### config.mk
export PLATFORM = asap7
export DESIGN_NAME = aes_core_scheduler
export DESIGN_NICKNAME = d
export VERILOG_FILES = /design/src/rtl/aes_sched_pkg.sv /design/src/rtl/rr_arbiter.sv /design/src/rtl/aes_core_scheduler.sv
export SDC_FILE = /design/constraint.sdc
export NUM_CORES = 1
export LEC_CHECK = 0
export ABC_CLOCK_PERIOD_IN_PS = 1980
export BUFFER_PORTS_ARGS = -buffer_cell BUFx2_ASAP7_75t_R
export CORE_AREA = 0.5 0.5 52.2 52.4
export CORNER = BC
export DETAILED_ROUTE_END_ITERATION = 7
export DIE_AREA = 0 0 52.7 52.9
export PLACE_DENSITY = 0.3
export SYNTH_ARGS = -nofsm -noshare
export SYNTH_HDL_FRONTEND = slang
export SYNTH_HIERARCHICAL = 1
export SYNTH_MINIMUM_KEEP_SIZE = 0
export SYNTH_SLANG_ARGS = --single-unit
### constraint.sdc
# times in ps, capacitances in fF
create_clock -name clk -period 1980 [get_ports clk]
set_input_delay 198 -clock clk [delete_from_list [all_inputs] [get_ports clk]]
set_output_delay 198 -clock clk [all_outputs]
set_load 0.5 [all_outputs]
### src/rtl/aes_sched_pkg.sv
// Shared types and defaults for the aes_core scheduler.
package aes_sched_pkg;

    // Scheduler FSM states
    typedef enum logic [1:0] {
        StIdle,
        StLoad,
        StRun,
        StResp
    } state_e;

    // Default ce pulse length and run timeout, in clk cycles
    localparam int unsigned DefCeHold  = 32;
    localparam int unsigned DefTimeout = 4096;

endpackage

### src/rtl/rr_arbiter.sv
// Combinational round-robin pick: first set request at or after ptr, wrapping modulo N.
// The pointer register lives in the caller.
module rr_arbiter #(
    parameter int unsigned N   = 4,
    parameter int unsigned IDW = (N > 1) ? $clog2(N) : 1
) (
    input  logic [N-1:0]   req,
    input  logic           advance,
    input  logic [IDW-1:0] ptr,
    output logic [N-1:0]   grant,
    output logic [IDW-1:0] grant_idx
);

    logic [IDW:0] slot;
    logic         found;

    // Scan N slots starting at ptr; the first pending one wins when advance is high
    always_comb begin
        grant     = '0;
        grant_idx = '0;
        found     = 1'b0;
        slot      = '0;
        for (int unsigned i = 0; i < N; i++) begin
            slot = {1'b0, ptr} + (IDW+1)'(i);
            if (slot >= (IDW+1)'(N)) begin
                slot = slot - (IDW+1)'(N);
            end
            if (advance && !found && req[slot[IDW-1:0]]) begin
                found                  = 1'b1;
                grant[slot[IDW-1:0]]   = 1'b1;
                grant_idx              = slot[IDW-1:0];
            end
        end
    end

endmodule

### src/rtl/aes_core_scheduler.sv
// Shares one aes_core between N_REQ requesters: round-robin grant, ce pulse sequencing,
// done capture with stale-done protection, and a run timeout that reports a hung core.
module aes_core_scheduler
    import aes_sched_pkg::*;
#(
    parameter int unsigned N_REQ   = 4,
    parameter int unsigned K       = 128,
    parameter int unsigned CE_HOLD = DefCeHold,
    parameter int unsigned TIMEOUT = DefTimeout,
    parameter int unsigned IDW     = (N_REQ > 1) ? $clog2(N_REQ) : 1
) (
    input  logic                 clk,
    input  logic                 reset,
    input  logic [N_REQ-1:0]     req_valid,
    input  logic [N_REQ*K-1:0]   req_key,
    input  logic [N_REQ*128-1:0] req_text,
    output logic [N_REQ-1:0]     req_ready,
    output logic                 resp_valid,
    input  logic                 resp_ready,
    output logic [IDW-1:0]       resp_id,
    output logic [127:0]         resp_text,
    output logic                 resp_error,
    output logic                 busy,
    output logic                 core_ce,
    output logic [K-1:0]         core_key,
    output logic [127:0]         core_plaintext,
    input  logic                 core_done,
    input  logic [127:0]         core_cyphertext
);

    localparam int unsigned MaxCnt = (CE_HOLD > TIMEOUT) ? CE_HOLD : TIMEOUT;
    localparam int unsigned CW     = $clog2(MaxCnt) + 1;

    state_e           state;
    logic [IDW-1:0]   ptr;
    logic [CW-1:0]    cnt;
    logic             armed;
    logic             done_meta;
    logic             done_s;
    logic             arb_advance;
    logic [N_REQ-1:0] grant;
    logic [IDW-1:0]   grant_idx;
    logic [K-1:0]     sel_key;
    logic [127:0]     sel_text;

    assign arb_advance = (state == StIdle);

    rr_arbiter #(
        .N   (N_REQ),
        .IDW (IDW)
    ) u_arb (
        .req       (req_valid),
        .advance   (arb_advance),
        .ptr       (ptr),
        .grant     (grant),
        .grant_idx (grant_idx)
    );

    // One-hot AND-OR mux of the granted slot's key and plaintext
    always_comb begin
        sel_key  = '0;
        sel_text = '0;
        for (int i = 0; i < N_REQ; i++) begin
            if (grant[i]) begin
                sel_key  = sel_key | req_key[i*K +: K];
                sel_text = sel_text | req_text[i*128 +: 128];
            end
        end
    end

    // Two-flop synchronizer for the slow-domain done level
    always_ff @(posedge clk or posedge reset) begin
        if (reset) begin
            done_meta <= 1'b0;
            done_s    <= 1'b0;
        end else begin
            done_meta <= core_done;
            done_s    <= done_meta;
        end
    end

    // Scheduler FSM with registered outputs
    always_ff @(posedge clk or posedge reset) begin
        if (reset) begin
            state          <= StIdle;
            ptr            <= '0;
            cnt            <= '0;
            armed          <= 1'b0;
            req_ready      <= '0;
            resp_valid     <= 1'b0;
            resp_id        <= '0;
            resp_text      <= '0;
            resp_error     <= 1'b0;
            busy           <= 1'b0;
            core_ce        <= 1'b0;
            core_key       <= '0;
            core_plaintext <= '0;
        end else begin
            req_ready <= '0;
            unique case (state)
                StIdle: begin
                    if (|grant) begin
                        req_ready      <= grant;
                        core_key       <= sel_key;
                        core_plaintext <= sel_text;
                        resp_id        <= grant_idx;
                        ptr            <= (grant_idx == IDW'(N_REQ - 1)) ? '0
                                                                         : grant_idx + 1'b1;
                        cnt            <= '0;
                        armed          <= 1'b0;
                        core_ce        <= 1'b1;
                        busy           <= 1'b1;
                        state          <= StLoad;
                    end
                end
                StLoad: begin
                    // A done level seen low here proves it belongs to this operation
                    if (!done_s) begin
                        armed <= 1'b1;
                    end
                    if (cnt == CW'(CE_HOLD - 1)) begin
                        core_ce <= 1'b0;
                        cnt     <= '0;
                        state   <= StRun;
                    end else begin
                        cnt <= cnt + 1'b1;
                    end
                end
                StRun: begin
                    if (done_s && armed) begin
                        resp_text  <= core_cyphertext;
                        resp_error <= 1'b0;
                        resp_valid <= 1'b1;
                        state      <= StResp;
                    end else if (cnt == CW'(TIMEOUT - 1)) begin
                        resp_text  <= '0;
                        resp_error <= 1'b1;
                        resp_valid <= 1'b1;
                        state      <= StResp;
                    end else begin
                        cnt <= cnt + 1'b1;
                        if (!done_s) begin
                            armed <= 1'b1;
                        end
                    end
                end
                StResp: begin
                    if (resp_ready) begin
                        resp_valid <= 1'b0;
                        busy       <= 1'b0;
                        state      <= StIdle;
                    end
                end
                default: begin
                    state <= StIdle;
                end
            endcase
        end
    end

endmodule

==> qor.csv, run 1 <==
stage,metric,value,unit
power,ir_worst_vdd,1.06,mV
grt,grt_pass1_vias,30758,
sta,period_minus_slack,747,ps
die,core.rowCount,192,
power,swShare,36.8,%
synth,synth.distinct_cells,40,
route,drtIter0Drc,526,
route,dr.pass1.iters,4,
place,dpl.hpwl,18.5,mm
power,sequentialPowerShare,27.2,%
die,core_area,0.00268,mm^2
power,leakagePower,217,nW
critical_path,critPathBufInv,3,
grt,grt_max_degree,97,
sta,setup_viol,0,
sta,rsz0062_at_grt,false,
sta,layout_setup_ws,1233,ps
critical_path,worst_path_max_delay_cell,AOI22x1,
synth,synth-async-reset-ratio,100,%
clock_network,clock-root-buffer,BUFx16f,
clock_network,insertion_delay,88,ps
critical_path,crit_required,2045,ps
min_path,min_path_type,reg -> reg,
sta,worstMarginPinSlew,306,ps
route,drc_errors,0,
critical_path,rrSetupSlack,1234,ps
critical_path,max_stage_delay,58,ps
synth,synth_seq_cells,414,
sta,fin_skew,19.8,ps
synth,yosysTopAreaCell,DFFASRHQNx1,
synth,synth_area_leaders,"DFFASRHQNx1, AO22x1, OA21x2",
critical_path,path_class,in -> reg,
clock_network,htreeDepth,1,
die,die_w,52.7,um
route,wl_m2,8.43,mm
die,die_area,0.00279,mm^2
synth,yosys_warnings,33,
route,dr_wl_m4,3.05,mm
sta,slew_viol_final,0,
clock_network,numClockSinks,414,
critical_path,crit_fanout,75,
clock_network,cts_buffer_depth,3,
synth,avgSynthCellArea,0.146,um^2
sta,maxSlewHeadroom,4.46,%
sta,tns,0,ps
route,vias,35077,
route,wl_per_cell,4.80,um
sta,max_freq,1.34,GHz
synth,synth_top_area_share,46.1,%
synth,synth-seq-area-share,46.1,%
route,drt-total-wl,22.9,mm
grt,grt-ovfl-total,0,
clock_network,cts_resized,0,
grt,grtUsagem2,19.5,%
die,start_util,12.7,%
grt,grtUsagem3,15.0,%
route,wl_m3,8.57,mm
power,p_int,1.40,mW
grt,grt_pass1_wl,28.7,mm
synth,synth_common_cells,"AO22x1, INVx1, DFFASRHQNx1",
clock_network,numCtsBuffers,29,
synth,yosys_most_used_dff,DFFASRHQNx1,
status,status,completed,
clock_network,clk_pin_slew_worst_paths,14,ps
clock_network,postCtsSetupRepairBufs,0,
place,routabilityCongestion,0.640,
job,maxCapViolCount,0,
route,vias_per_cell,7.37,
final_layout,insertedDiodeCount,0,
critical_path,path_cells,BUFx2 -> AND2x2 -> AO211x2 -> AO221x1 -> OR4x1 -> AOI22x1 -> OR4x1 -> NAND2x2 -> BUFx6f -> BUFx6f -> OR3x1 -> OA21x2,
clock_network,cts_tree,done,
grt,grt.m4_usage,5.98,%
power,power_frac_clock,16.1,%
route,ant_nets,0,
critical_path,end_kind,flop,
sta,hold_viol_final,0,
power,comb_power_share,56.7,%
place,place_inst,4708,
power,p_sw,0.813,mW
grt,grt_use_total,9.35,%
clock_network,cts_hold_buf,0,
power,p_per_area,4480,mW/mm^2
die,die_y,52.9,um
synth,synthCells,2338,
grt,busiest_layer,M2,
critical_path,cp-start-kind,input pin,
synth,syn_area,341,um^2
place,pre_cts_ws,1225,ps
synth,yosysMostFrequentCell,AO22x1,
final_layout,synthToLayoutAreaGrowth,44.6,%
final_layout,stdcell_count,4762,
sta,post-route-period-util,37.7,%
critical_path,cp_top_family,simple AND/OR/NAND/NOR gates,
die,io_pins,1554,
final_layout,nets,5324,
final_layout,drive_gt1_share,47.2,%
critical_path,worst-endpoint-arrival,812,ps
place,numPortBuffers,1553,
-- state kept, by name, summed over array words and instances (netlist names) --
signal	count
core_ce	1
core_key	128
ptr	2
armed	1
resp_text	128
core_plaintext	128
resp_id	2
req_ready	4
cnt	13
done_s	1
busy	1
resp_valid	1
state	2
done_meta	1
resp_error	1
-- cells by family (layout without fill, tap and decap cells) --
family,Yosys count,after routing,share of synthesized area (%)
other cells,1,414,0.0128
buf+inv,629,2062,10.0
xor+xnor,2,2,0.0942
simple gates,324,324,8.48
compound gates,968,968,35.3
flops,414,414,46.1
-- power groups by stage --
stage	Combinational, mW	Sequential, mW	Clock [mW]
floorplan	0.836	0.616	0
global placement	1.26	0.609	0
detailed placement	1.26	0.609	0
CTS	1.26	0.602	0.370
global route	1.33	0.608	0.375
finish	1.25	0.601	0.355
-- per-stage QoR --
stage	hold slack (ps)	total power [mW]	area (um^2)	util [%]
2_1_floorplan	30.8	1.45	359	-
3_3_place_gp	31.8	1.87	477	17.8
3_5_place_dp	31.5	1.87	477	17.8
4_1_cts	31.8	2.23	492	18.4
5_1_grt	33.5	2.31	493	18.4
6_report	32.9	2.21	493	18.4
-- per-layer routing --
metal / up-vias / share of wire [%]
M6: 4 / 0.079
M2: 19519 / 37
M1: 11606 / -
M5: 18 / 12
M3: 2837 / 37
M7: - / 0
M4: 1093 / 13
-- path summary, 6_finish.rpt --
check	start	to	cells after the start
setup / recovery	req_valid[3]	core_plaintext[48]	12
hold / removal	done_meta	done_s	1
setup reg to reg	ptr[0]	core_plaintext[48]	12
hold reg to reg	done_meta	done_s	1
max in group asynchronous	reset	cnt[12]	6
min in group asynchronous	reset	core_plaintext[120]	2
-- area by class of cell --
type | count | area (um^2)
Timing Repair Buffer | 1589 | 117
Tap cell | 578 | 16.9
Multi-Input combinational cell | 1294 | 150
Clock buffer | 43 | 14.3
Fill cell | 11881 | 2180
Clock inverter | 8 | 0.700
Inverter | 422 | 18.5
Tie cell | 414 | 18.1
Sequential cell | 414 | 157
-- layout by cell type (no fill, tap or decap), types with 4 or more instances in the layout --
cell type and instances:
NOR2x1 16, OA31x2 6, AO211x2 4, AOI22x1 6, BUFx2 1559, OR4x1 5
BUFx24 26, AND3x1 4, OA211x2 11, BUFx3 26, AO221x1 10, AND2x2 12
AOI21x1 5, AO22x1 621, BUFx6f 7, AO22x2 19, BUFx16f 6, TIEHIx1 414
BUFx8 5, OA21x2 265, OR3x1 266, INVx1 420, INVx3 5, AO21x1 10
NAND2x1 5, DFFASRHQNx1 414
Note: power is estimated with default switching activity, not from simulation.
==> inputs of run 2 (changes only) <==
ABC_AREA = 1   (was not set)
ABC_CLOCK_PERIOD_IN_PS = 640   (was 1980)
CORE_AREA = 0.5 0.5 53.1 53.3   (was 0.5 0.5 52.2 52.4)
DIE_AREA = 0 0 53.6 53.8   (was 0 0 52.7 52.9)
PLACE_DENSITY = 0.31   (was 0.3)
clock period = 640 ps   (was 1980 ps; I/O delays follow)
==> run 2 against run 1 <==
Routed wire length increased by 2.4%. Count of clock-buffer cells in the layout decreased by 2. Largest cell class is now non-clock buffers. Critical path type is now reg -> reg. Clock power increased to 3.1 times the previous value. Register-to-register slack got worse by 1100 ps. Area after synthesis increased by 4.0%. Utilization increased by 1.9 points. Via count increased by 9.0%. Combinational power increased to 3.0 times the previous value. Sequential cell count unchanged. Sequential share of layout area decreased by 3.9 points.
==> qor.csv, run 2 <==
stage,metric,value,unit,change
sta,worstMarginPinSlew,300,ps,was 306 ps
final_layout,num-fill-cells,12779,,was 11881
critical_path,cp-start-kind,flop,,was input pin
sta,maxSlewHeadroom,6.35,%,was 4.46%
critical_path,crit_required,706,ps,was 2045 ps
route,ant_nets,0,,unchanged
route,vias,38232,,was 35077
synth,syn_area,354,um^2,was 341 um^2
route,wl_m2,8.34,mm,was 8.43 mm
sta,slew_viol_final,0,,unchanged
final_layout,top_regs,"core_key (128), core_plaintext (128), resp_text (128)",,unchanged
synth,yosysTopAreaCell,DFFASRHQNx1,,unchanged
critical_path,worst-endpoint-arrival,581,ps,was 812 ps
synth,yosysMostFrequentCell,INVx1,,was AO22x1
synth,synth-seq-area-share,44.3,%,was 46.1%
place,pre_cts_ws,146,ps,was 1225 ps
die,core_area,0.00277,mm^2,was 0.00268 mm^2
critical_path,path_class,reg -> reg,,was in -> reg
critical_path,end_kind,flop,,unchanged
sta,max_freq,1.94,GHz,
critical_path,r2r-end,core_key[20],,was core_plaintext[48]
sta,post-route-period-util,80.4,%,
final_layout,drive_gt1_share,52.1,%,was 47.2%
power,p_per_area,11300,mW/mm^2,was 4480 mW/mm^2
grt,grt-ovfl-total,0,,unchanged
synth,avgSynthCellArea,0.140,um^2,was 0.146 um^2
sta,setup_viol,0,,unchanged
route,vias_per_cell,6.73,,was 7.37
power,leakagePower,275,nW,was 217 nW
route,drt-total-wl,23.4,mm,was 22.9 mm
grt,grt_use_total,9.31,%,was 9.35%
grt,grt_pass1_wl,30.1,mm,was 28.7 mm
critical_path,max_stage_delay,62,ps,was 58 ps
final_layout,synthToLayoutAreaGrowth,58.2,%,was 44.6%
sta,holdWs,21.0,ps,was 32.9 ps
sta,period_minus_slack,515,ps,
die,start_util,12.8,%,was 12.7%
die,die_area,0.00288,mm^2,was 0.00279 mm^2
clock_network,htreeDepth,1,,unchanged
die,die_w,53.6,um,was 52.7 um
synth,synth.distinct_cells,32,,was 40
sta,hold_viol_final,0,,unchanged
route,dr_wl_m4,3.81,mm,was 3.05 mm
synth,synthCells,2535,,was 2338
final_layout,layout_commonest_cell,BUFx2,,unchanged
synth,synth-async-reset-ratio,100,%,unchanged
synth,synth_top_area_share,44.3,%,was 46.1%
clock_network,numClockSinks,414,,unchanged
clock_network,clk_pin_slew_worst_paths,15,ps,was 14 ps
final_layout,nets,6232,,was 5324
critical_path,rr_worst_depth,13,,was 12
clock_network,cts_tree,done,,unchanged
die,io_pins,1554,,unchanged
final_layout,layout_common_cells,"BUFx2, INVx1, DFFASRHQNx1, TIEHIx1, AND2x2",,"was BUFx2, AO22x1, INVx1, DFFASRHQNx1, TIEHIx1"
clock_network,cts_buffer_depth,3,,unchanged
clock_network,insertion_delay,77,ps,was 88 ps
critical_path,rrSetupSlack,125,ps,was 1234 ps
status,status,completed,,unchanged
route,drc_errors,0,,unchanged
place,place_inst,4935,,was 4708
place,numPortBuffers,1553,,unchanged
place,routabilityCongestion,0.604,,was 0.640
critical_path,r2r_start,ptr[0],,unchanged
sta,fin_skew,13.9,ps,was 19.8 ps
sta,layout_setup_ws,125,ps,was 1233 ps
min_path,worstHoldStart,core_cyphertext[14],,was done_meta
route,wl_m3,9.37,mm,was 8.57 mm
grt,grt_pass1_vias,34868,,was 30758
route,dr.pass1.iters,4,,unchanged
grt,grt_max_degree,100,,was 97
sta,rsz0062_at_grt,false,,unchanged
die,die_y,53.8,um,was 52.9 um
critical_path,crit_fanout,92,,was 75
synth,synth_common_cells,"INVx1, DFFASRHQNx1, AND2x2",,"was AO22x1, INVx1, DFFASRHQNx1"
clock_network,numCtsBuffers,28,,was 29
critical_path,worst_path_max_delay_cell,AO22x1,,was AOI22x1
clock_network,clock-root-buffer,BUFx16f,,unchanged
power,ir_worst_vdd,2.72,mV,was 1.06 mV
job,maxCapViolCount,0,,unchanged
final_layout,stdcell_count,5681,,was 4762
synth,synth_area_leaders,"DFFASRHQNx1, AO221x1, AO22x1",,"was DFFASRHQNx1, AO22x1, OA21x2"
sta,tns,0,ps,unchanged
place,dpl.hpwl,19.3,mm,was 18.5 mm
min_path,whs_endpoint,resp_text[14],,was done_s
critical_path,path_cells,INVx1 -> BUFx3 -> XOR2x1 -> OAI21x1 -> NAND2x1 -> NOR2x2 -> NAND3x1 -> NAND3x2 -> BUFx6f -> AO22x1 -> AO221x1 -> BUFx2 -> AO21x1,,was BUFx2 -> AND2x2 -> AO211x2 -> AO221x1 -> OR4x1 -> AOI22x1 -> OR4x1 -> NAND2x2 -> BUFx6f -> BUFx6f -> OR3x1 -> OA21x2
final_layout,insertedDiodeCount,0,,unchanged
route,drtIter0Drc,1086,,was 526
route,wl_per_cell,4.12,um,was 4.80 um
min_path,worstHoldPathCells,4,,was 1
min_path,min_path_type,in -> reg,,was reg -> reg
die,core.rowCount,195,,was 192
synth,synth_seq_cells,414,,unchanged
synth,yosys_most_used_dff,DFFASRHQNx1,,unchanged
synth,yosys_warnings,33,,unchanged
run 2: cell types whose count changed in the layout (fill, tap and decap cells not counted), sizes merged, moves of 127 or more:
cell	delta
OR3	-267
AND2	+254
OAI22	+127
BUF	+707
AO21	+256
OA21	-265
INV	+140
AO221	+246
AO22	-384
run 2: repair_timing:
item	in CTS	in global routing
endpoints found under the hold margin	281	0
resized for setup	0	0
hold buffers	691	0
setup buffers	0	0
run 2: worst max-delay path by stage:
stage	slack (ps)	end	start
final	125	core_key[20]	ptr[0]
after global routing	98	core_key[62]	ptr[0]
after CTS	145	core_plaintext[113]	ptr[0]
after detailed placement	146	core_plaintext[113]	ptr[0]
after global placement	148	core_plaintext[113]	ptr[0]
after floorplan	182	armed	reset
run 2: critical path, delay by kind of cell (launching register included):
family	cells	cell delay (ps)
XOR/XNOR	1	28
AND/OR/NAND/NOR	4	101
AO/OA/AOI/OAI	4	116
flip-flops	1	46
buffers and inverters	4	113
run 2: metrics by stage:
stage,power [mW],util [%],cell area (um^2)
floorplan,3.81,-,372
global placement,4.93,17.8,493
detailed placement,4.92,17.8,493
CTS,6.41,20.2,559
global route,6.62,20.3,560
finish,6.32,20.3,560
run 2: per-layer routing:
layer	share of wire (%)	global-route usage, %	vias to the layer above
M7	0	0	-
M6	0.030	0	14
M5	8.1	4.27	16
M4	16	7.33	942
M3	40	16.0	2826
M2	36	18.8	21037
M1	-	-	13397
run 2: logic make-up (layout without fill, tap and decap cells):
family,after synthesis,after routing,synth area share [%]
DFF,414,414,44.3
xor gates and xnor gates,12,12,0.547
other,1,414,0.0123
AOI/OAI and AO/OA,963,963,33.8
and+or+nand+nor,379,379,9.95
buffers and inverters,766,2912,11.4
run 2: report_power, final:
group | total, mW | internal, mW | switching (mW)
Combinational | 3.69 | 1.83 | 1.86
Clock | 1.11 | 0.683 | 0.426
Sequential | 1.53 | 1.33 | 0.196
run 2: final cells by class:
| type | instances | area, um^2 | share of cell area, % |
|---|---|---|---|
| timing repair buffer | 2298 | 170 | 30.3 |
| tie | 414 | 18.1 | 3.23 |
| inverter | 562 | 25.0 | 4.45 |
| multi-input combinational | 1354 | 157 | 28.1 |
| clock buffer | 41 | 14.3 | 2.55 |
| tap | 587 | 17.1 | 3.05 |
| clock inverter | 11 | 1.72 | 0.307 |
| sequential | 414 | 157 | 28.0 |
==> inputs of run 3 (changes only) <==
ABC_CLOCK_PERIOD_IN_PS = 435   (was 640)
clock period = 435 ps   (was 640 ps; I/O delays follow)
==> run 3 against run 2 <==
Power up 59%. Routed wire length increased by 1.9%. Hold slack worse by 16 ps. Worst setup slack worse by 110 ps. Sequential cell count unchanged. Utilization is 1.6 points higher. Sequential share of layout area down 2.0 points.
==> qor.csv, run 3 (synthesized netlist as in run 2, its figures left out) <==
stage,metric,value,unit,change
place,placed_cell_area,497,um^2,was 493 um^2
critical_path,path_class,reg -> reg,,unchanged
die,core.rowCount,195,,unchanged
sta,holdWs,4.58,ps,was 21.0 ps
power,p_per_area,16600,mW/mm^2,was 11300 mW/mm^2
route,drt-total-wl,23.9,mm,was 23.4 mm
die,die_area,0.00288,mm^2,unchanged
grt,grt_pass1_vias,36329,,was 34868
final_layout,layout_common_cells,"BUFx2, INVx1, DFFASRHQNx1, TIEHIx1",,"was BUFx2, INVx1, DFFASRHQNx1, TIEHIx1, AND2x2"
sta,hold_viol_final,0,,unchanged
final_layout,postLayoutCellArea,603,um^2,was 560 um^2
critical_path,cp-start-kind,flop,,unchanged
die,die_y,53.8,um,unchanged
sta,period_minus_slack,423,ps,was 515 ps
sta,maxSlewHeadroom,45.7,%,was 6.35%
power,ir_worst_vdd,5.26,mV,was 2.72 mV
critical_path,end_kind,flop,,unchanged
route,wl_per_cell,3.82,um,was 4.12 um
final_layout,synthToLayoutAreaGrowth,70.3,%,was 58.2%
critical_path,cp_top_family,buffers and inverters,,was compound AO/OA/AOI/OAI gates
sta,post-route-period-util,97.3,%,was 80.4%
die,io_pins,1554,,unchanged
final_layout,layout_commonest_cell,BUFx2,,unchanged
critical_path,worst-endpoint-arrival,494,ps,was 581 ps
route,drc_errors,0,,unchanged
grt,grt_max_degree,107,,was 100
critical_path,critPathBufInv,7,,was 4
sta,tns,0,ps,unchanged
final_layout,insertedDiodeCount,0,,unchanged
clock_network,cts_tree,done,,unchanged
final_layout,top_regs,"core_key (128), core_plaintext (128), resp_text (128)",,unchanged
place,numPortBuffers,1553,,unchanged
place,pre_cts_ws,24.3,ps,was 146 ps
clock_network,cts_buffer_depth,3,,unchanged
grt,grt-ovfl-total,0,,unchanged
sta,slew_viol_final,0,,unchanged
critical_path,path_cells,INVx1 -> BUFx6f -> INVx11 -> NAND2x1 -> AO21x2 -> NAND2x2 -> NOR2x2 -> NAND3x1 -> NAND3x2 -> BUFx6f -> BUFx6f -> AO22x1 -> AO221x1 -> BUFx2 -> AO21x1 -> BUFx2,,was INVx1 -> BUFx3 -> XOR2x1 -> OAI21x1 -> NAND2x1 -> NOR2x2 -> NAND3x1 -> NAND3x2 -> BUFx6f -> AO22x1 -> AO221x1 -> BUFx2 -> AO21x1
grt,grt_use_total,9.46,%,was 9.31%
power,total_power,10.0,mW,was 6.32 mW
die,start_util,12.8,%,unchanged
route,ant_nets,0,,unchanged
clock_network,numClockSinks,414,,unchanged
sta,worstMarginPinSlew,174,ps,was 300 ps
route,drtIter0Drc,1121,,was 1086
job,maxCapViolCount,0,,unchanged
die,core_area,0.00277,mm^2,unchanged
clock_network,numCtsBuffers,29,,was 28
final_layout,drive_gt1_share,57.0,%,was 52.1%
critical_path,cp_common_cell,BUFx6f,,
sta,setup_viol,0,,unchanged
place,dpl.hpwl,19.5,mm,was 19.3 mm
clock_network,htreeDepth,1,,unchanged
min_path,min_path_type,in -> reg,,unchanged
clock_network,clock-root-buffer,BUFx16f,,unchanged
place,place_inst,4962,,was 4935
sta,rsz0062_at_grt,true,,was false
critical_path,worst_path_max_delay_cell,DFFASRHQNx1,,was AO22x1
route,dr.pass1.iters,5,,was 4
route,vias_per_cell,6.58,,was 6.73
grt,grt_pass1_wl,30.7,mm,was 30.1 mm
final_layout,stdcell_count,6247,,was 5681
route,vias,41085,,was 38232
clock_network,clk_pin_slew_worst_paths,14,ps,was 15 ps
power,leakagePower,306,nW,was 275 nW
die,die_w,53.6,um,unchanged
final_layout,utilization,21.8,%,was 20.3%
critical_path,crit_fanout,46,,was 92
critical_path,max_stage_delay,46,ps,was 62 ps
status,status,completed,,unchanged
clock_network,insertion_delay,82,ps,was 77 ps
final_layout,nets,6799,,was 6232
sta,fin_skew,13.8,ps,was 13.9 ps
critical_path,crit_required,506,ps,was 706 ps
place,routabilityCongestion,0.615,,was 0.604
sta,layout_setup_ws,11.9,ps,was 125 ps
sta,max_freq,2.36,GHz,was 1.94 GHz
run 3: cell count changes in the layout (fill, tap and decap cells not counted), sizes merged:
cell and change:
BUF +569, CKINVDC -1, INV -3, NOR2 +1
run 3: worst min-delay path, cell delays in order:
cell and delay, ps:
BUFx2 13, AO221x1 18, AO21x1 15
run 3: worst paths after layout:
| check | from | cells after the start | to | slack (ps) |
|---|---|---|---|---|
| max in group asynchronous | reset | 6 | resp_text[115] | 295 |
| min in group asynchronous | reset | 5 | core_key[16] | 21 |
| worst max register to register | ptr[0] | 16 | core_plaintext[47] | 12 |
| worst min register to register | done_meta | 1 | done_s | 31 |
| worst min-delay path | req_key[493] | 3 | core_key[109] | 5 |
| worst max-delay path | ptr[0] | 16 | core_plaintext[47] | 12 |
run 3: repair_timing:
item,in CTS,in global routing
resized for setup,0,8
setup buffers,0,9
hold buffers,1005,218
endpoints found under the setup margin,0,172
endpoints found under the hold margin,419,113
run 3: routing by layer:
metal / GRT usage, % / routed length (um) / vias up
M7: 0 / 1 / -
M6: 0 / 8 / 26
M5: 4.63 / 1890 / 34
M4: 7.05 / 3690 / 936
M3: 16.2 / 9600 / 3185
M2: 19.4 / 8660 / 22374
M1: - / - / 14530
run 3: final cells by class:
type                    count  area, um^2
fillers                 13205        2160
repair buffers           2863         212
multi-input cells        1355         158
flip-flops and latches    414         157
inverters                 562        25.0
tie cells                 414        18.1
well taps                 587        17.1
clock buffers              45        14.9
clock inverters             7        1.36
run 3: report_power, final:
part / internal, mW / total (mW) / leakage, nW / switching (mW)
clock network: 1.05 / 1.68 / 16.0 / 0.633
logic: 3.20 / 6.09 / 245 / 2.89
registers: 1.96 / 2.24 / 45.2 / 0.287
